### src/rtl/beam_sum.sv
// Delay-and-sum beam combiner: snapshots 16 delayed PCM channels on a strobe,
// accumulates them one per cycle, then scales, saturates and emits one sample.
module beam_sum #(
  parameter int IN_W  = 19,
  parameter int SHIFT = 4,
  parameter int OUT_W = 19
) (
  input  logic                    clk,
  input  logic                    rst,
  input  logic                    sample_valid,
  input  logic [15:0]             ch_mask,
  input  logic signed [IN_W-1:0]  delayed_pcm_data_0,
  input  logic signed [IN_W-1:0]  delayed_pcm_data_1,
  input  logic signed [IN_W-1:0]  delayed_pcm_data_2,
  input  logic signed [IN_W-1:0]  delayed_pcm_data_3,
  input  logic signed [IN_W-1:0]  delayed_pcm_data_4,
  input  logic signed [IN_W-1:0]  delayed_pcm_data_5,
  input  logic signed [IN_W-1:0]  delayed_pcm_data_6,
  input  logic signed [IN_W-1:0]  delayed_pcm_data_7,
  input  logic signed [IN_W-1:0]  delayed_pcm_data_8,
  input  logic signed [IN_W-1:0]  delayed_pcm_data_9,
  input  logic signed [IN_W-1:0]  delayed_pcm_data_10,
  input  logic signed [IN_W-1:0]  delayed_pcm_data_11,
  input  logic signed [IN_W-1:0]  delayed_pcm_data_12,
  input  logic signed [IN_W-1:0]  delayed_pcm_data_13,
  input  logic signed [IN_W-1:0]  delayed_pcm_data_14,
  input  logic signed [IN_W-1:0]  delayed_pcm_data_15,
  output logic signed [OUT_W-1:0] sum_out,
  output logic                    out_valid,
  output logic                    sat,
  output logic                    busy,
  output logic                    overrun,
  input  logic                    overrun_clr
);

  localparam int ACC_W = IN_W + 4;

  localparam logic signed [ACC_W-1:0] LIM_MAX = ACC_W'(2**(OUT_W-1) - 1);
  localparam logic signed [ACC_W-1:0] LIM_MIN = ACC_W'(-(2**(OUT_W-1)));
  localparam logic signed [OUT_W-1:0] SUM_MAX = {1'b0, {(OUT_W-1){1'b1}}};
  localparam logic signed [OUT_W-1:0] SUM_MIN = {1'b1, {(OUT_W-1){1'b0}}};

  typedef enum logic [1:0] {IDLE, ACCUM, DONE} state_t;

  state_t                  state;
  state_t                  state_nxt;
  logic signed [IN_W-1:0]  din  [16];
  logic signed [IN_W-1:0]  snap [16];
  logic signed [ACC_W-1:0] acc;
  logic signed [ACC_W-1:0] acc_add;
  logic [3:0]              idx;
  logic                    sat_r;

  function automatic logic signed [ACC_W-1:0] sext(input logic signed [IN_W-1:0] v);
    return {{(ACC_W-IN_W){v[IN_W-1]}}, v};
  endfunction

  // Returns {clamped, value}: clamp the scaled sum to the output range.
  function automatic logic [OUT_W:0] saturate(input logic signed [ACC_W-1:0] v);
    if (v > LIM_MAX)      return {1'b1, SUM_MAX};
    else if (v < LIM_MIN) return {1'b1, SUM_MIN};
    else                  return {1'b0, v[OUT_W-1:0]};
  endfunction

  assign din[0]  = delayed_pcm_data_0;
  assign din[1]  = delayed_pcm_data_1;
  assign din[2]  = delayed_pcm_data_2;
  assign din[3]  = delayed_pcm_data_3;
  assign din[4]  = delayed_pcm_data_4;
  assign din[5]  = delayed_pcm_data_5;
  assign din[6]  = delayed_pcm_data_6;
  assign din[7]  = delayed_pcm_data_7;
  assign din[8]  = delayed_pcm_data_8;
  assign din[9]  = delayed_pcm_data_9;
  assign din[10] = delayed_pcm_data_10;
  assign din[11] = delayed_pcm_data_11;
  assign din[12] = delayed_pcm_data_12;
  assign din[13] = delayed_pcm_data_13;
  assign din[14] = delayed_pcm_data_14;
  assign din[15] = delayed_pcm_data_15;

  assign acc_add = acc + sext(snap[idx]);

  always_ff @(posedge clk) begin
    if (rst) state <= IDLE;
    else     state <= state_nxt;
  end

  always_comb begin
    state_nxt = state;
    busy      = 1'b0;
    out_valid = 1'b0;
    case (state)
      IDLE: begin
        if (sample_valid) state_nxt = ACCUM;
      end
      ACCUM: begin
        busy = 1'b1;
        if (idx == 4'd15) state_nxt = DONE;
      end
      DONE: begin
        busy      = 1'b1;
        out_valid = 1'b1;
        state_nxt = IDLE;
      end
      default: state_nxt = IDLE;
    endcase
  end

  assign sat = sat_r & out_valid;

  // Snapshot stage, then one channel added per ACCUM cycle; the last add
  // feeds the scaler/saturator directly so the result is ready in DONE.
  always_ff @(posedge clk) begin
    if (rst) begin
      for (int i = 0; i < 16; i++) snap[i] <= '0;
      acc     <= '0;
      idx     <= '0;
      sum_out <= '0;
      sat_r   <= 1'b0;
    end else begin
      case (state)
        IDLE: begin
          if (sample_valid) begin
            for (int i = 0; i < 16; i++) snap[i] <= ch_mask[i] ? din[i] : '0;
            acc <= '0;
            idx <= '0;
          end
        end
        ACCUM: begin
          acc <= acc_add;
          idx <= idx + 4'd1;
          if (idx == 4'd15) {sat_r, sum_out} <= saturate(acc_add >>> SHIFT);
        end
        default: ;
      endcase
    end
  end

  // A strobe while busy is dropped but flagged; a same-cycle clear loses.
  always_ff @(posedge clk) begin
    if (rst)                              overrun <= 1'b0;
    else if (sample_valid && state != IDLE) overrun <= 1'b1;
    else if (overrun_clr)                 overrun <= 1'b0;
  end

endmodule

### config.mk
export PLATFORM = ihp-sg13g2
export DESIGN_NAME = beam_sum
export DESIGN_NICKNAME = d
export VERILOG_FILES = /design/src/rtl/beam_sum.sv
export SDC_FILE = /design/constraint.sdc
export NUM_CORES = 1
export LEC_CHECK = 0
export ABC_AREA = 1
export BUFFER_PORTS_ARGS = -buffer_cell sg13g2_buf_2
export CAP_MARGIN = 5
export CORE_ASPECT_RATIO = 1.1
export CORE_MARGIN = 24
export CORE_UTILIZATION = 47
export DETAILED_ROUTE_END_ITERATION = 16
export PLACE_DENSITY = 0.7
export SYNTH_ARGS = -nofsm -noshare
export SYNTH_HDL_FRONTEND = slang
export SYNTH_SLANG_ARGS = --single-unit
### constraint.sdc
create_clock -name clk -period 4.4 [get_ports clk]
set_input_delay 0.88 -clock clk [delete_from_list [all_inputs] [get_ports clk]]
set_output_delay 0.88 -clock clk [all_outputs]
set_load 0.01 [all_outputs]
### ihp-sg13g2_excerpts/config.mk
# Excerpt of ihp-sg13g2/config.mk
# The design's config.mk overrides what is set with ?=.
export DONT_USE_CELLS += \
sg13g2_lgcp_1 \
sg13g2_sighold \
sg13g2_slgcp_1 \
sg13g2_dfrbp_2
export IO_PLACER_V ?= Metal2
export IO_PLACER_H ?= Metal3
export MIN_ROUTING_LAYER    ?= Metal2
export MAX_ROUTING_LAYER    ?= Metal5
### ihp-sg13g2_excerpts/tech.lef
# Excerpt of ihp-sg13g2/lef/sg13g2_tech.lef
LAYER Metal2
  TYPE ROUTING ;
  DIRECTION VERTICAL ;
  PITCH 0.48 ;
  WIDTH 0.20 ;
END Metal2
LAYER Metal3
  TYPE ROUTING ;
  DIRECTION HORIZONTAL ;
  PITCH 0.42 ;
  WIDTH 0.20 ;
END Metal3
LAYER Metal4
  TYPE ROUTING ;
  DIRECTION VERTICAL ;
  PITCH 0.48 ;
  WIDTH 0.20 ;
END Metal4
LAYER Metal5
  TYPE ROUTING ;
  DIRECTION HORIZONTAL ;
  PITCH 0.42 ;
  WIDTH 0.20 ;
END Metal5
# Excerpt of ihp-sg13g2/lef/sg13g2_stdcell.lef
SITE CoreSite
  CLASS CORE ;
  SIZE 0.48 BY 3.78 ;
END CoreSite
### ihp-sg13g2_excerpts/setRC.tcl
# Excerpt of ihp-sg13g2/setRC.tcl
# Resistance in kohm and capacitance in pF, per um of wire. Final timing uses extracted values instead.
set_layer_rc -layer Metal2 -resistance 2.53519E-03 -capacitance 1.69121E-04
set_layer_rc -layer Metal3 -resistance 1.54329E-03 -capacitance 1.82832E-04
set_layer_rc -layer Metal4 -resistance 6.31424E-04 -capacitance 1.66454E-04
set_layer_rc -layer Metal5 -resistance 6.84051E-04 -capacitance 8.57431E-05
set_wire_rc -signal -resistance 2.07259E-03 -capacitance 1.73072E-04
set_wire_rc -clock -resistance 2.48603E-03 -capacitance 1.44812E-04
### ihp-sg13g2_excerpts/cells.lib
/* Parts of the Liberty data used for synthesis and timing (excerpt, values as in the source).
   Cells: for some kinds of gate, the type with the most instances after synthesis (run 1). It also
   covers part of the worst setup path after layout (run 1). Delay tables are given for some arcs of
   that path. Of an arc's conditions, only those that set its delay on the path are kept. Everything
   else is left out. */
/* ihp-sg13g2/lib/sg13g2_stdcell_typ_1p20V_25C.lib */
library (sg13g2_stdcell_typ_1p20V_25C) {
  delay_model : table_lookup;
  capacitive_load_unit (1,pf);
  leakage_power_unit : "1pW";
  time_unit : "1ns";
  voltage_unit : "1V";
  input_threshold_pct_fall : 50;
  input_threshold_pct_rise : 50;
  nom_temperature : 25;
  nom_voltage : 1.2;
  output_threshold_pct_fall : 50;
  output_threshold_pct_rise : 50;
  slew_lower_threshold_pct_fall : 20;
  slew_lower_threshold_pct_rise : 20;
  slew_upper_threshold_pct_fall : 80;
  slew_upper_threshold_pct_rise : 80;
  operating_conditions (sg13g2_stdcell_typ_1p20V_25C) {
    process : 1;
    temperature : 25;
    voltage : 1.2;
  }
  lu_table_template (TIMING_DELAY_7x7ds1) {
    variable_1 : input_net_transition;
    variable_2 : total_output_net_capacitance;
  }
  cell (sg13g2_dfrbpq_1) {
    area : 48.9888;
    cell_leakage_power : 510.516;
    pin (Q) {
      direction : "output";
      function : "IQ";
    }
    pin (CLK) {
      direction : "input";
      capacitance : 0.00276968;
      rise_capacitance : 0.00296935;
      fall_capacitance : 0.00253673;
    }
    pin (D) {
      direction : "input";
      capacitance : 0.00141962;
      rise_capacitance : 0.00140953;
      fall_capacitance : 0.00142972;
    }
    pin (RESET_B) {
      direction : "input";
      capacitance : 0.00508666;
      rise_capacitance : 0.00509659;
      fall_capacitance : 0.00507838;
    }
    ff (IQ,IQN) {
      clear : "RESET_B'";
      clocked_on : "CLK";
      next_state : "D";
    }
  }
  cell (sg13g2_inv_1) {
    area : 5.4432;
    cell_leakage_power : 63.0032;
    pin (Y) {
      direction : "output";
      function : "!(A)";
    }
    pin (A) {
      direction : "input";
      capacitance : 0.00286745;
      rise_capacitance : 0.0029192;
      fall_capacitance : 0.00281571;
    }
  }
  cell (sg13g2_nand2_1) {
    area : 7.2576;
    cell_leakage_power : 81.2456;
    pin (Y) {
      direction : "output";
      function : "!(A*B)";
    }
    pin (A) {
      direction : "input";
      capacitance : 0.00288593;
      rise_capacitance : 0.00292764;
      fall_capacitance : 0.00284422;
    }
    pin (B) {
      direction : "input";
      capacitance : 0.00297812;
      rise_capacitance : 0.00309603;
      fall_capacitance : 0.0028602;
    }
  }
  cell (sg13g2_nand3_1) {
    area : 9.072;
    pin (Y) {
      direction : "output";
      function : "!(A*B*C)";
      timing () {
        related_pin : "A";
        timing_sense : negative_unate;
        timing_type : combinational;
        cell_fall (TIMING_DELAY_7x7ds1) {
          index_1 ("0.0186, 0.0966, 0.174, 0.3294, 0.6408, 1.263, 2.5074");
          index_2 ("0.001, 0.0234, 0.039, 0.0648, 0.108, 0.18, 0.3");
          values ( \
            "0.0439296, 0.180243, 0.273306, 0.426913, 0.684112, 1.11264, 1.82685", \
            "0.0694206, 0.217081, 0.310674, 0.464647, 0.722055, 1.15111, 1.86538", \
            "0.0856332, 0.252329, 0.347774, 0.502035, 0.759518, 1.18809, 1.90242", \
            "0.108146, 0.311207, 0.416124, 0.575859, 0.834069, 1.2623, 1.97746", \
            "0.140848, 0.401689, 0.527262, 0.708536, 0.98259, 1.41476, 2.12781", \
            "0.187646, 0.531913, 0.692326, 0.915855, 1.23504, 1.70455, 2.43509", \
            "0.254861, 0.712685, 0.926169, 1.21319, 1.61689, 2.17871, 2.99382" \
          );
        }
      }
    }
    pin (A) {
      direction : "input";
      capacitance : 0.00287977;
      rise_capacitance : 0.00291574;
      fall_capacitance : 0.0028438;
    }
    pin (B) {
      direction : "input";
      capacitance : 0.00300949;
      rise_capacitance : 0.00311491;
      fall_capacitance : 0.00290407;
    }
    pin (C) {
      direction : "input";
      capacitance : 0.00297917;
      rise_capacitance : 0.00310025;
      fall_capacitance : 0.00285809;
    }
  }
  cell (sg13g2_o21ai_1) {
    area : 9.072;
    cell_leakage_power : 126.64;
    pin (Y) {
      direction : "output";
      function : "!((A1+A2)*B1)";
    }
    pin (A1) {
      direction : "input";
      capacitance : 0.00337155;
      rise_capacitance : 0.00346418;
      fall_capacitance : 0.00327892;
    }
    pin (A2) {
      direction : "input";
      capacitance : 0.0033406;
      rise_capacitance : 0.00352754;
      fall_capacitance : 0.00315366;
    }
    pin (B1) {
      direction : "input";
      capacitance : 0.00320963;
      rise_capacitance : 0.00329962;
      fall_capacitance : 0.00311964;
    }
  }
  cell (sg13g2_xor2_1) {
    area : 14.5152;
    pin (X) {
      direction : "output";
      function : "(A^B)";
      timing () {
        related_pin : "B";
        timing_sense : positive_unate;
        timing_type : combinational;
        when : "!A";
        cell_rise (TIMING_DELAY_7x7ds1) {
          index_1 ("0.0186, 0.0966, 0.174, 0.3294, 0.6408, 1.263, 2.5074");
          index_2 ("0.001, 0.0234, 0.039, 0.0648, 0.108, 0.18, 0.3");
          values ( \
            "0.0748588, 0.203347, 0.292217, 0.440351, 0.688996, 1.10486, 1.79748", \
            "0.106176, 0.236836, 0.326459, 0.474968, 0.723575, 1.1395, 1.83238", \
            "0.127468, 0.258204, 0.347816, 0.496313, 0.745252, 1.16054, 1.85355", \
            "0.158904, 0.289961, 0.379787, 0.528071, 0.776976, 1.1926, 1.8856", \
            "0.203132, 0.33678, 0.426962, 0.574869, 0.823816, 1.23898, 1.93141", \
            "0.26273, 0.40308, 0.493507, 0.641577, 0.890709, 1.30495, 1.99694", \
            "0.338786, 0.497061, 0.586137, 0.734581, 0.983348, 1.39776, 2.08997" \
          );
        }
      }
    }
    pin (A) {
      direction : "input";
      capacitance : 0.00574527;
      rise_capacitance : 0.00581365;
      fall_capacitance : 0.00567688;
    }
    pin (B) {
      direction : "input";
      capacitance : 0.00513561;
      rise_capacitance : 0.00521677;
      fall_capacitance : 0.00505445;
    }
  }
}
After elaboration in Yosys (flattened, before gate mapping)
Memory sizes are Yosys's and may differ from the RTL's. A register that Yosys moved wholly into a read port is not among the register bits.
Index checks and enable logic that the tools add are counted.
Operators by class
  add/subtract/negate cells: 2
  bitwise gates (word level): 17
  multiplexer cells: 53
  $lt $le $gt $ge: 2
  equal/unequal tests: 5
  reductions and logical operators: 9
Operators by type and width (count)
  $mux 19: 32
  $pmux 23 s2: 1
  $mux 20: 2
  $add 23x19->23: 1
  $mux 23: 1
  $gt 19x19->1 const B: 1
  $lt 19x19->1 const B: 1
  $or 1x1->1: 16
  $mux 4: 3
  $mux 1: 10
  $pmux 4 s2: 1
  $reduce_and 2->1: 3
  $reduce_bool 2->1: 3
  $add 4x1->4 const B: 1
  $eq 4x4->1 const B: 1
  $mux 2: 2
  $ne 2x2->1 const B: 2
  $pmux 2 s2: 1
  $eq 2x1->1 const B: 1
  $eq 2x2->1 const B: 1
  $logic_not 2->1: 1
  $reduce_or 2->1: 1
  $and 1x1->1: 1
  $logic_and 1x1->1: 1
Storage, ports and cells
  memories: 1
  bits in writable memories: 304
  input bits: 324
  output and inout port bits: 23
  register bits: 50
  logic and storage cells: 95
Memories
  snap: depth 16, width 19, rd ports 1, clocked after memory_dff 1, write ports 16, RTL line 48  | logic signed [IN_W-1:0] snap [16];

Longest topological paths before layout
Gate-level depths: netlist (run 1).
  depth after elaboration: 5
  depth in mapped cells: 31
  mapped depth without buffers: 29

Worst setup path before layout (run 1)
OpenSTA, ideal clock, no wires.
  path type: reg2reg
  from: register (tool-made name)
  to: register acc[21]
  library setup time: 0.122 ns
  required time: 4.278 ns
  setup slack: 2.148 ns
  path buffers: 3
  clock period less this slack: 2.252 ns
  stages on the path, launching flop included: 30
  arrival time: 2.130 ns
  cell sequence: dfrbpq_1 > buf_16 > inv_8 > buf_16 > buf_8 > o21ai_1 > o21ai_1 > nand3_1 > nand2_1 > xor2_1 > nand2_2 > nand2_2 > nand3_1 > nand2_2 > nand2_2 > nand2_2 > nand3_1 > nand2_2 > nand2_2 > nand2_2 > nand2_2 > nand2_2 > nand3_1 > nand2_2 > nand4_1 > nand2_2 > nand3_1 > nand3_1 > nand3_1 > a21oi_2
RTL lines
  to (signal assigned): RTL line 117  | acc <= '0;
  to (signal assigned): RTL line 126  | acc <= '0;
  to (signal assigned): RTL line 131  | acc <= acc_add;
  to (decl): RTL line 49  | logic signed [ACC_W-1:0] acc;

Use of the excerpt's cells after synthesis (run 1)
Instances and area
  inv_1: count 446, total area 2427.7 um^2
  nand2_1: count 442, total area 3207.9 um^2
  o21ai_1: count 436, total area 3955.4 um^2
  dfrbpq_1: count 357, total area 17489.0 um^2
  nand3_1: count 173, total area 1569.5 um^2
  xor2_1: count 11, total area 159.7 um^2
  types not in the excerpt (28): count 512, total area 5301.6 um^2
  total: count 2377, total area 34110.6 um^2

Worst setup path after layout (run 1), arc by arc
With extracted wires. A load is pins plus wire; the timer also models wire resistance, so a delay can differ from the table's value at that load.
Start of the path
  path type: reg2reg
  launch clock arrival: 0.2737 ns
Arc by arc
  dfrbpq_1: timing arc CLK to Q, edge in and out rise to rise, input wire delay 0.0000 ns, slew at the input 0.0261 ns, fanout 3, load 0.0309 pF, cell delay 0.2457 ns, output arrival 0.5194 ns
  buf_1: timing arc A to X, edge in and out rise to rise, input wire delay 0.0002 ns, slew at the input 0.1307 ns, fanout 7, load 0.0334 pF, cell delay 0.1862 ns, output arrival 0.7058 ns
  buf_1: timing arc A to X, edge in and out rise to rise, input wire delay 0.0007 ns, slew at the input 0.1419 ns, fanout 8, load 0.0349 pF, cell delay 0.1937 ns, output arrival 0.9002 ns
  buf_1: timing arc A to X, edge in and out rise to rise, input wire delay 0.0006 ns, slew at the input 0.1481 ns, fanout 8, load 0.0308 pF, cell delay 0.1843 ns, output arrival 1.0850 ns
  nand2_1: timing arc A to Y, edge in and out rise to fall, input wire delay 0.0001 ns, slew at the input 0.1318 ns, fanout 1, load 0.0044 pF, cell delay 0.0773 ns, output arrival 1.1625 ns
  o21ai_1: timing arc B1 to Y, edge in and out fall to rise, input wire delay 0.0000 ns, slew at the input 0.0555 ns, fanout 1, load 0.0047 pF, cell delay 0.0518 ns, output arrival 1.2143 ns
  a21oi_1: timing arc A1 to Y, edge in and out rise to fall, input wire delay 0.0000 ns, slew at the input 0.0874 ns, fanout 1, load 0.0055 pF, cell delay 0.0865 ns, output arrival 1.3008 ns
  o21ai_1: timing arc B1 to Y, edge in and out fall to rise, input wire delay 0.0000 ns, slew at the input 0.0724 ns, fanout 1, load 0.0042 pF, cell delay 0.0556 ns, output arrival 1.3564 ns
  nand3_1: timing arc A to Y, edge in and out rise to fall, input wire delay 0.0000 ns, slew at the input 0.0833 ns, fanout 1, load 0.0144 pF, cell delay 0.1519 ns, output arrival 1.5084 ns
  nand2_1: timing arc A to Y, edge in and out fall to rise, input wire delay 0.0004 ns, slew at the input 0.1537 ns, fanout 2, load 0.0125 pF, cell delay 0.1043 ns, output arrival 1.6130 ns
  xor2_1: timing arc B to X, edge in and out rise to rise, input wire delay 0.0002 ns, slew at the input 0.0836 ns, fanout 3, load 0.0157 pF, cell delay 0.1864 ns, output arrival 1.7996 ns
  nand2_2: timing arc B to Y, edge in and out rise to fall, input wire delay 0.0002 ns, slew at the input 0.1544 ns, fanout 2, load 0.0130 pF, cell delay 0.1003 ns, output arrival 1.9001 ns
  (+8 left out)
  nand2_2: timing arc A to Y, edge in and out fall to rise, input wire delay 0.0001 ns, slew at the input 0.0942 ns, fanout 2, load 0.0145 pF, cell delay 0.0648 ns, output arrival 2.5666 ns
  nand2b_2: timing arc B to Y, edge in and out rise to fall, input wire delay 0.0002 ns, slew at the input 0.0511 ns, fanout 1, load 0.0082 pF, cell delay 0.0536 ns, output arrival 2.6204 ns
  nand2_2: timing arc A to Y, edge in and out fall to rise, input wire delay 0.0001 ns, slew at the input 0.0415 ns, fanout 2, load 0.0075 pF, cell delay 0.0363 ns, output arrival 2.6568 ns
  nand3_1: timing arc A to Y, edge in and out rise to fall, input wire delay 0.0001 ns, slew at the input 0.0307 ns, fanout 1, load 0.0069 pF, cell delay 0.0842 ns, output arrival 2.7411 ns
  nand2_2: timing arc A to Y, edge in and out fall to rise, input wire delay 0.0001 ns, slew at the input 0.0808 ns, fanout 2, load 0.0128 pF, cell delay 0.0571 ns, output arrival 2.7982 ns
  nand2_2: timing arc A to Y, edge in and out rise to fall, input wire delay 0.0001 ns, slew at the input 0.0457 ns, fanout 1, load 0.0063 pF, cell delay 0.0475 ns, output arrival 2.8458 ns
  nand2_2: timing arc A to Y, edge in and out fall to rise, input wire delay 0.0000 ns, slew at the input 0.0366 ns, fanout 3, load 0.0189 pF, cell delay 0.0526 ns, output arrival 2.8984 ns
  nand3_1: timing arc A to Y, edge in and out rise to fall, input wire delay 0.0004 ns, slew at the input 0.0534 ns, fanout 2, load 0.0094 pF, cell delay 0.1080 ns, output arrival 3.0069 ns
  nand2_1: timing arc A to Y, edge in and out fall to rise, input wire delay 0.0001 ns, slew at the input 0.1079 ns, fanout 1, load 0.0037 pF, cell delay 0.0560 ns, output arrival 3.0630 ns
  nand2_1: timing arc A to Y, edge in and out rise to fall, input wire delay 0.0000 ns, slew at the input 0.0425 ns, fanout 2, load 0.0109 pF, cell delay 0.0810 ns, output arrival 3.1440 ns
  nand3_1: timing arc A to Y, edge in and out fall to rise, input wire delay 0.0002 ns, slew at the input 0.0816 ns, fanout 1, load 0.0052 pF, cell delay 0.0596 ns, output arrival 3.2039 ns
  a21oi_1: timing arc A1 to Y, edge in and out rise to fall, input wire delay 0.0001 ns, slew at the input 0.0616 ns, fanout 1, load 0.0041 pF, cell delay 0.0696 ns, output arrival 3.2736 ns
End of the path
  arrival time: 3.2736 ns
  required time: 4.5470 ns
  setup slack: 1.2734 ns

==> flow_summary.ini, run 1 <==
[outcome]
run_status = completed

[floorplanning]
nWellTaps = 0
die_x_um = 305
num_io_pins = 347
std_cell_rows = 74
die_y_um = 331
design.core.area_um2 = 71800
die-area_um2 = 101000
start_util = 0.475

[yosys]
ys_seq_area_frac = 0.513
syn_inst = 2377
ys_ff_latch = 357
syn_area_um2 = 34100
synthFlopType = dfrbpq_1
synth.avg_cell_area_um2 = 14.4
yosysWarnings = 1
synthDistinctLibCells = 34

[cts]
cts_resized = 0
cts_setup_buffers = 0
cts_sinks = 357
insertion_delay_ns = 0.28
clk_path_buf_depth = 3
cts_buffers = 54
cts_tree = done
ctsHtreeMaxLevel = 3
cts_root_buffer = buf_16
clk_pin_slew_ns = 0.03
hold_buffers = 0

[setup_path]
cp_slowest_stage_delay_ns = 0.25
slowest_stage = dfrbpq_1
critPathLaunchType = register
critPathMostFrequentCell = nand2_2
critPathArrivalTime_ns = 3.27
cp_max_fo = 8
r2r-end = acc[22]
r2r_cells = 31
rrSetupSlack_ns = 1.27
critPathKind = register to register
worst_setup_path_end_kind = register
worstPathRequired_ns = 4.55

[layout]
mostFrequentLayoutCells = inv_1 (446), nand2_1 (442), o21ai_1 (436)
nets = 3490
postLayoutCellArea_um2 = 41800
layout_commonest_cell = inv_1
antennaDiodeCount = 0
fillers = 4009
final_core_util = 0.582
layout-drive-gt1-share = 0.139
seq_area_um2 = 17500
multi_input_area_um2 = 12200
syn_to_final_growth_pct = 22.7

[placed_design]
gp_congestion = 0.564
placed_area_um2 = 39200
port_buffers = 345
dp_hpwl_um = 70400

[timing]
hold_viol = 0
min_period_ns = 3.13
setup_tns_ns = 0
period_share = 0.711
drv_fanout = 0
slew_violations = 0
slew_headroom = 0.744
tightest_slew_ns = 0.643
max_freq_mhz = 320
hold-worst-slack_ns = 0.285
rsz0062_at_grt = no
setup_viol = 0
skew_ns = 0.0106

[min_path]
hp-start = snap[1][15]
whs_path_depth = 2
hold_end = snap[1][15]
hp-class = register to register

[grt]
grtUsageTotal = 0.109
grt_pass1_wl_um = 126000
grt_pass1_vias = 17500
antenna_found_initial = 0
globalRouteOverflowTotal = 0
grt_max_degree = 9

[routing]
wire_per_inst_um = 27.0
totalWireLength_um = 85500
vias = 17100
firstDrtPassIters = 5
vias_per_cell = 5.40
postRouteAntennaNets = 0
drt-initial-drc-count = 1025
drc = 0

[pwr]
max-vdd-ir-drop_uv = 18700
p_per_area_nw_per_um2 = 196
leakage_nw = 2080

[flow_run]
drv_cap = 0
## how the worst max path moves through the flow
stage | start | to
6_report | register | acc[22]
3_5_place_dp | register | acc[22]
4_1_cts | register | acc[22]
5_1_grt | register | acc[22]
3_3_place_gp | register | acc[21]
2_1_floorplan | register | acc[21]
## flip-flops by register name, summed over array words and instances (netlist names), named ones only
name,cells
idx,4
acc,23
state,2
snap,304
sum_out,19
overrun,1
## power by group
| group | internal (mW) | switching (mW) | total, mW |
|---|---|---|---|
| Combinational | 0.251 | 0.415 | 0.667 |
| Clock | 1.90 | 0.989 | 2.89 |
| Sequential | 4.57 | 0.0545 | 4.63 |
| Total | 6.72 | 1.46 | 8.18 |
## metal layers
| layer | track usage | vias to the layer above | wire length [um] |
|---|---|---|---|
| Metal1 | - | 8960 | - |
| Metal2 | 0.267 | 7695 | 43600 |
| Metal3 | 0.176 | 439 | 38500 |
| Metal4 | 0.00287 | 3 | 3380 |
| Metal5 | 0 | - | 27 |
## layout make-up
type | instances | area share
repair buffers | 533 | 0.107
inverters | 450 | 0.0593
tie cells | 358 | 0.0621
clock buffers | 58 | 0.0624
flip-flops and latches | 357 | 0.418
multi-input cells | 1412 | 0.291
## worst max-delay path: cells and delay by family, from the launching register on
| kind | cells | cell delay, ns |
|---|---|---|
| and+or+nand+nor | 23 | 1.73 |
| buffers and inverters | 3 | 0.56 |
| AOI/OAI and AO/OA | 4 | 0.27 |
| DFF | 1 | 0.25 |
| xor gates and xnor gates | 1 | 0.19 |
## synth_stat cells, types with 5 or more instances
| library cell | count | share of area |
|---|---|---|
| nand2_2 | 22 | 0.0070 |
| or2_1 | 8 | 0.0021 |
| xnor2_1 | 10 | 0.0043 |
| nand3_1 | 173 | 0.046 |
| and2_1 | 5 | 0.0013 |
| dfrbpq_1 | 357 | 0.51 |
| nor2_1 | 39 | 0.0083 |
| buf_8 | 18 | 0.012 |
| inv_1 | 446 | 0.071 |
| nor2b_1 | 5 | 0.0013 |
| buf_4 | 16 | 0.0068 |
| a21oi_1 | 159 | 0.042 |
| nand2b_1 | 80 | 0.021 |
| buf_1 | 91 | 0.019 |
| buf_16 | 10 | 0.013 |
| xor2_1 | 11 | 0.0047 |
| nand2b_2 | 5 | 0.0021 |
| nand2_1 | 442 | 0.094 |
| o21ai_1 | 436 | 0.12 |
| buf_2 | 21 | 0.0056 |
## cells by family (layout without fill, tap and decap cells)
| logic type | after synthesis | after routing | synth area share |
|---|---|---|---|
| compound gates | 603 | 603 | 0.161 |
| xor+xnor | 21 | 21 | 0.00894 |
| buf+inv | 606 | 1041 | 0.130 |
| flops | 357 | 357 | 0.513 |
| other cells | 2 | 358 | 0.000426 |
| simple gates | 788 | 788 | 0.186 |
## stage by stage
step	setup WS, ns	total power, mW	cells
floorplan	2.15	5.10	2733
global placement	1.39	5.30	3110
detailed placement	1.30	5.31	3110
CTS	1.29	8.19	3168
global route	0.982	8.40	3168
finish	1.27	8.18	3168
Note: power is estimated with default switching activity, not from simulation.
==> run 2: changes to the inputs <==
==> constraint.sdc (replaced) <==
create_clock -name clk -period 3 [get_ports clk]
set_input_delay 0.6 -clock clk [delete_from_list [all_inputs] [get_ports clk]]
set_output_delay 0.6 -clock clk [all_outputs]
set_load 0.01 [all_outputs]
==> run 2 against run 1 <==
Net effect:
- setup slack worse by 1.0 ns
- routed wire length increased by 0.19%
- sequential power grew 47%
- core utilization grew 0.30 points
- first-iteration DRC count grew 12%
- power is 47% higher
- clock-buffer cell count is the same
- largest cell class unchanged
- highest routed layer unchanged
==> flow_summary.ini, run 2 (same netlist as run 1, synthesis figures left out) <==
[setup_path]
critPathArrivalTime_ns = 2.91
critPathKind = register to register
cp_slowest_stage_delay_ns = 0.25
slowest_stage = dfrbpq_2
r2r-end = acc[22]
crit_family = simple AND/OR/NAND/NOR gates
rrSetupSlack_ns = 0.23
critPathLaunchType = register
cp_num_cells = 26
r2r_cells = 26
critPathMostFrequentCell = nand3_1
cp_num_buf_inv = 6
worstPathRequired_ns = 3.15
worst_setup_path_end_kind = register
cp_max_fo = 8

[cts]
hold_buffers = 0
ctsHtreeMaxLevel = 3
cts_root_buffer = buf_16
clk_path_buf_depth = 3
cts_tree = done
insertion_delay_ns = 0.28
cts_sinks = 357
clk_pin_slew_ns = 0.02
cts_buffers = 54

[layout]
layout_commonest_cell = inv_1
reg_top3 = snap: 304 flops, acc: 23 flops, sum_out: 19 flops
nets = 3509
largest-register = snap
layout-drive-gt1-share = 0.147
largest_reg_flops = 304
syn_to_final_growth_pct = 23.3
postLayoutCellArea_um2 = 42100
mostFrequentLayoutCells = inv_1 (446), nand2_1 (442), o21ai_1 (436)
fillers = 4057
antennaDiodeCount = 0

[floorplanning]
die_y_um = 331
design.core.area_um2 = 71800
nWellTaps = 0
start_util = 0.475
die_x_um = 305
num_io_pins = 347
std_cell_rows = 74
die-area_um2 = 101000

[min_path]
hp-start = snap[6][7]
hp-class = register to register
hold_end = snap[6][7]
whs_path_depth = 2

[pwr]
p_per_area_nw_per_um2 = 286
max-vdd-ir-drop_uv = 12400
leakage_nw = 2060
finalPower_mw = 12.0

[placed_design]
placed_area_um2 = 39400
dp_hpwl_um = 71100
gp_congestion = 0.572
port_buffers = 345

[timing]
period_share = 0.923
hold_viol = 0
setup_viol = 0
max_freq_mhz = 361
min_period_ns = 2.77
tightest_slew_ns = 0.670
drv_fanout = 0
slew_violations = 0
slew_headroom = 0.733
skew_ns = 0.0106

[routing]
firstDrtPassIters = 5
drt-initial-drc-count = 1150
totalWireLength_um = 85600
drc = 0
wire_per_inst_um = 26.9
vias = 17100
postRouteAntennaNets = 0
vias_per_cell = 5.36

[grt]
antenna_found_initial = 0
grt_pass1_vias = 17500
grt_max_degree = 9
grtUsageTotal = 0.109
globalRouteOverflowTotal = 0
grt_pass1_wl_um = 126000

[flow_run]
drv_cap = 0

[outcome]
run_status = completed
run 2: cell types whose count changed in the layout (fill, tap and decap cells not counted), sizes merged:
| cell | before | now |
|---|---|---|
| buf | 591 | 610 |
run 2: what timing repair did:
action,4_1_cts,5_1_grt
setup buffers,0,1
endpoints found under the setup margin,0,12
resized for setup,0,5
run 2: stage by stage:
step                      std cells   TNS, ns  setup slack (ns)  utilization  hold slack [ns]
after CTS                      3186         0             0.150        0.585            0.290
after global routing           3187  -0.00212          -0.00212        0.585            0.295
after detailed placement       3128         0             0.161        0.549            0.283
final                          3187         0             0.232        0.585            0.286
after global placement         3128         0             0.230        0.549            0.278
after floorplan                2733         0             0.748            -            0.266
run 2: worst max path at each step:
stage,slack [ns],to,startpoint
CTS,0.15,acc[21],register
global route,-0.002,acc[21],register
global placement,0.23,acc[22],register
finish,0.23,acc[22],register
floorplan,0.75,acc[21],register
detailed placement,0.16,acc[21],register
run 2: power by group:
part	total (mW)	internal [mW]	switching, mW
logic	1.00	0.382	0.618
clock network	4.22	2.79	1.43
registers	6.79	6.71	0.0816
total	12.0	9.87	2.13
run 2: worst min-delay path, cell delays in order, from the launching register on:
cell      delay, ns
dfrbpq_1       0.17
nand2_1        0.04
o21ai_1        0.04
run 2: cell type report:
| type | instances | area, um2 | share of cell area |
|---|---|---|---|
| clock buffer | 58 | 2610 | 0.0620 |
| inverter | 450 | 2480 | 0.0590 |
| multi-input combinational | 1412 | 12200 | 0.289 |
| sequential | 357 | 17500 | 0.416 |
| tie | 358 | 2600 | 0.0618 |
| timing repair buffer | 552 | 4710 | 0.112 |
run 2: metal layers:
metal	wire length (um)	track usage
Metal2	43500	0.263
Metal3	38900	0.178
Metal4	3160	0.00359
Metal5	9	0
==> run 3: changes to the inputs <==
--- a/config.mk
+++ b/config.mk
@@ -8,11 +8,13 @@
 export ABC_AREA = 1
 export BUFFER_PORTS_ARGS = -buffer_cell sg13g2_buf_2
 export CAP_MARGIN = 5
+export CELL_PAD_IN_SITES_DETAIL_PLACEMENT = 0
+export CELL_PAD_IN_SITES_GLOBAL_PLACEMENT = 1
 export CORE_ASPECT_RATIO = 1.1
 export CORE_MARGIN = 24
 export CORE_UTILIZATION = 47
 export DETAILED_ROUTE_END_ITERATION = 16
-export PLACE_DENSITY = 0.7
+export PLACE_DENSITY_LB_ADDON = 0.1
 export SYNTH_ARGS = -nofsm -noshare
 export SYNTH_HDL_FRONTEND = slang
 export SYNTH_SLANG_ARGS = --single-unit
==> constraint.sdc (replaced) <==
create_clock -name clk -period 3.27 [get_ports clk]
set_input_delay 0.654 -clock clk [delete_from_list [all_inputs] [get_ports clk]]
set_output_delay 0.654 -clock clk [all_outputs]
set_load 0.01 [all_outputs]
==> run 3 against run 2 <==
Net effect:
- non-clock buffer count fell by 10
- via count fell by 3.1%
- critical endpoint is now acc[21]
- clock-buffer cell count did not move
- global-route usage barely moved
- largest power group unchanged
- cell count fell by 0.31%
- highest routed layer unchanged
- power fell by 8.4%
==> flow_summary.ini, run 3 (same netlist as run 1, synthesis figures left out) <==
[cts]
insertion_delay_ns = 0.28
cts_sinks = 357
cts_buffers = 54
cts_root_buffer = buf_16
clk_path_buf_depth = 3
cts_tree = done
clk_pin_slew_ns = 0.02
cts_setup_buffers = 0
ctsHtreeMaxLevel = 3
hold_buffers = 0
cts_resized = 0

[timing]
rsz0062_at_grt = no
tightest_slew_ns = 0.594
period_share = 0.909
slew_violations = 0
drv_fanout = 0
final.setup.worst_slack_ns = 0.298
hold-worst-slack_ns = 0.285
skew_ns = 0.00578
slew_headroom = 0.763
max_freq_mhz = 336
hold_viol = 0
min_period_ns = 2.97
setup_tns_ns = 0
setup_viol = 0

[routing]
wire_per_inst_um = 26.7
drc = 0
vias = 16500
vias_per_cell = 5.21
drt-initial-drc-count = 792
postRouteAntennaNets = 0
totalWireLength_um = 84900
firstDrtPassIters = 4

[layout]
mostFrequentLayoutCells = inv_1 (446), nand2_1 (442), o21ai_1 (436)
layout_commonest_cell = inv_1
multi_input_area_um2 = 12200
seq_area_um2 = 17500
final_core_util = 0.584
syn_to_final_growth_pct = 23.0
fillers = 4091
largest_reg_flops = 304
reg_top3 = snap: 304 flops, acc: 23 flops, sum_out: 19 flops
antennaDiodeCount = 0
layout-drive-gt1-share = 0.141
postLayoutCellArea_um2 = 41900
largest-register = snap
nets = 3499

[min_path]
hp-class = register to register
hp-start = snap[14][14]

[setup_path]
worstPathRequired_ns = 3.42
crit_chain = buf_1 -> buf_1 -> buf_1 -> buf_1 -> buf_1 -> buf_1 -> a21oi_1 -> o21ai_1 -> nand3_1 -> nand3_1 -> nand2_1 -> nand2_1 -> nand2b_1 -> nor2_1 -> nand4_1 -> nand2_2 -> nand3_1 -> nand3_1 -> nand3_1 -> a21oi_2
cp_num_buf_inv = 6
worst_setup_path_end_kind = register
critPathArrivalTime_ns = 3.12
cp_max_fo = 8
critPathKind = register to register
crit_family = buffers and inverters
slowest_stage = dfrbpq_1
critPathMostFrequentCell = buf_1
cp_slowest_stage_delay_ns = 0.28
critPathLaunchType = register

[floorplanning]
die_y_um = 331
die-area_um2 = 101000
num_io_pins = 347
design.core.area_um2 = 71800
start_util = 0.475
nWellTaps = 0
die_x_um = 305
std_cell_rows = 74

[flow_run]
drv_cap = 0

[placed_design]
placed_area_um2 = 39300
port_buffers = 345
dp_hpwl_um = 71100
pre_cts_ws_ns = 0.366
gp_congestion = 0.559

[outcome]
run_status = completed

[grt]
grt_pass1_wl_um = 125000
antenna_found_initial = 0
globalRouteOverflowTotal = 0
grt_pass1_vias = 17600
grtUsageTotal = 0.109
grt_max_degree = 9

[pwr]
leakage_nw = 2050
max-vdd-ir-drop_uv = 6190
p_per_area_nw_per_um2 = 262
==> run 3: per-layer routing <==
metal / part of all wire / up-vias / wire length [um] / GRT usage
Metal2: 0.50 / 7320 / 42300 / 0.249
Metal1: - / 8976 / - / -
Metal5: 0.00028 / - / 24 / 0
Metal4: 0.017 / 2 / 1470 / 0.000641
Metal3: 0.48 / 251 / 41100 / 0.191
==> run 3: stage by stage <==
stage | power, mW | instances
after floorplan | 6.86 | 2733
after global placement | 7.14 | 3119
after detailed placement | 7.16 | 3119
after CTS | 11.0 | 3177
after global routing | 11.3 | 3177
final | 11.0 | 3177
==> run 3: worst paths after layout <==
| path | to | slack [ns] | cells after the start |
|---|---|---|---|
| worst max-delay path | acc[21] | 0.30 | 20 |
| worst min-delay path | snap[14][14] | 0.29 | 2 |
| worst max register to register | acc[21] | 0.30 | 20 |
| worst min register to register | snap[14][14] | 0.29 | 2 |
==> run 3: where the power goes <==
part / switching, mW / internal (mW)
Sequential: 0.0754 / 6.15
Clock: 1.32 / 2.56
Combinational: 0.551 / 0.344
Total: 1.94 / 9.05
==> run 3: area by class of cell <==
type,instances,share of cell area
flip-flops and latches,357,0.417
multi-input cells,1412,0.290
inverters,450,0.0592
tie cells,358,0.0619
clock buffers,58,0.0622
repair buffers,542,0.110
==> run 3: worst reg2reg max path, delay by kind of cell (launching register included) <==
kind	cells	stage delay, ns
AO/OA/AOI/OAI	3	0.22
buffers and inverters	6	1.19
flip-flops	1	0.28
AND/OR/NAND/NOR	11	1.16
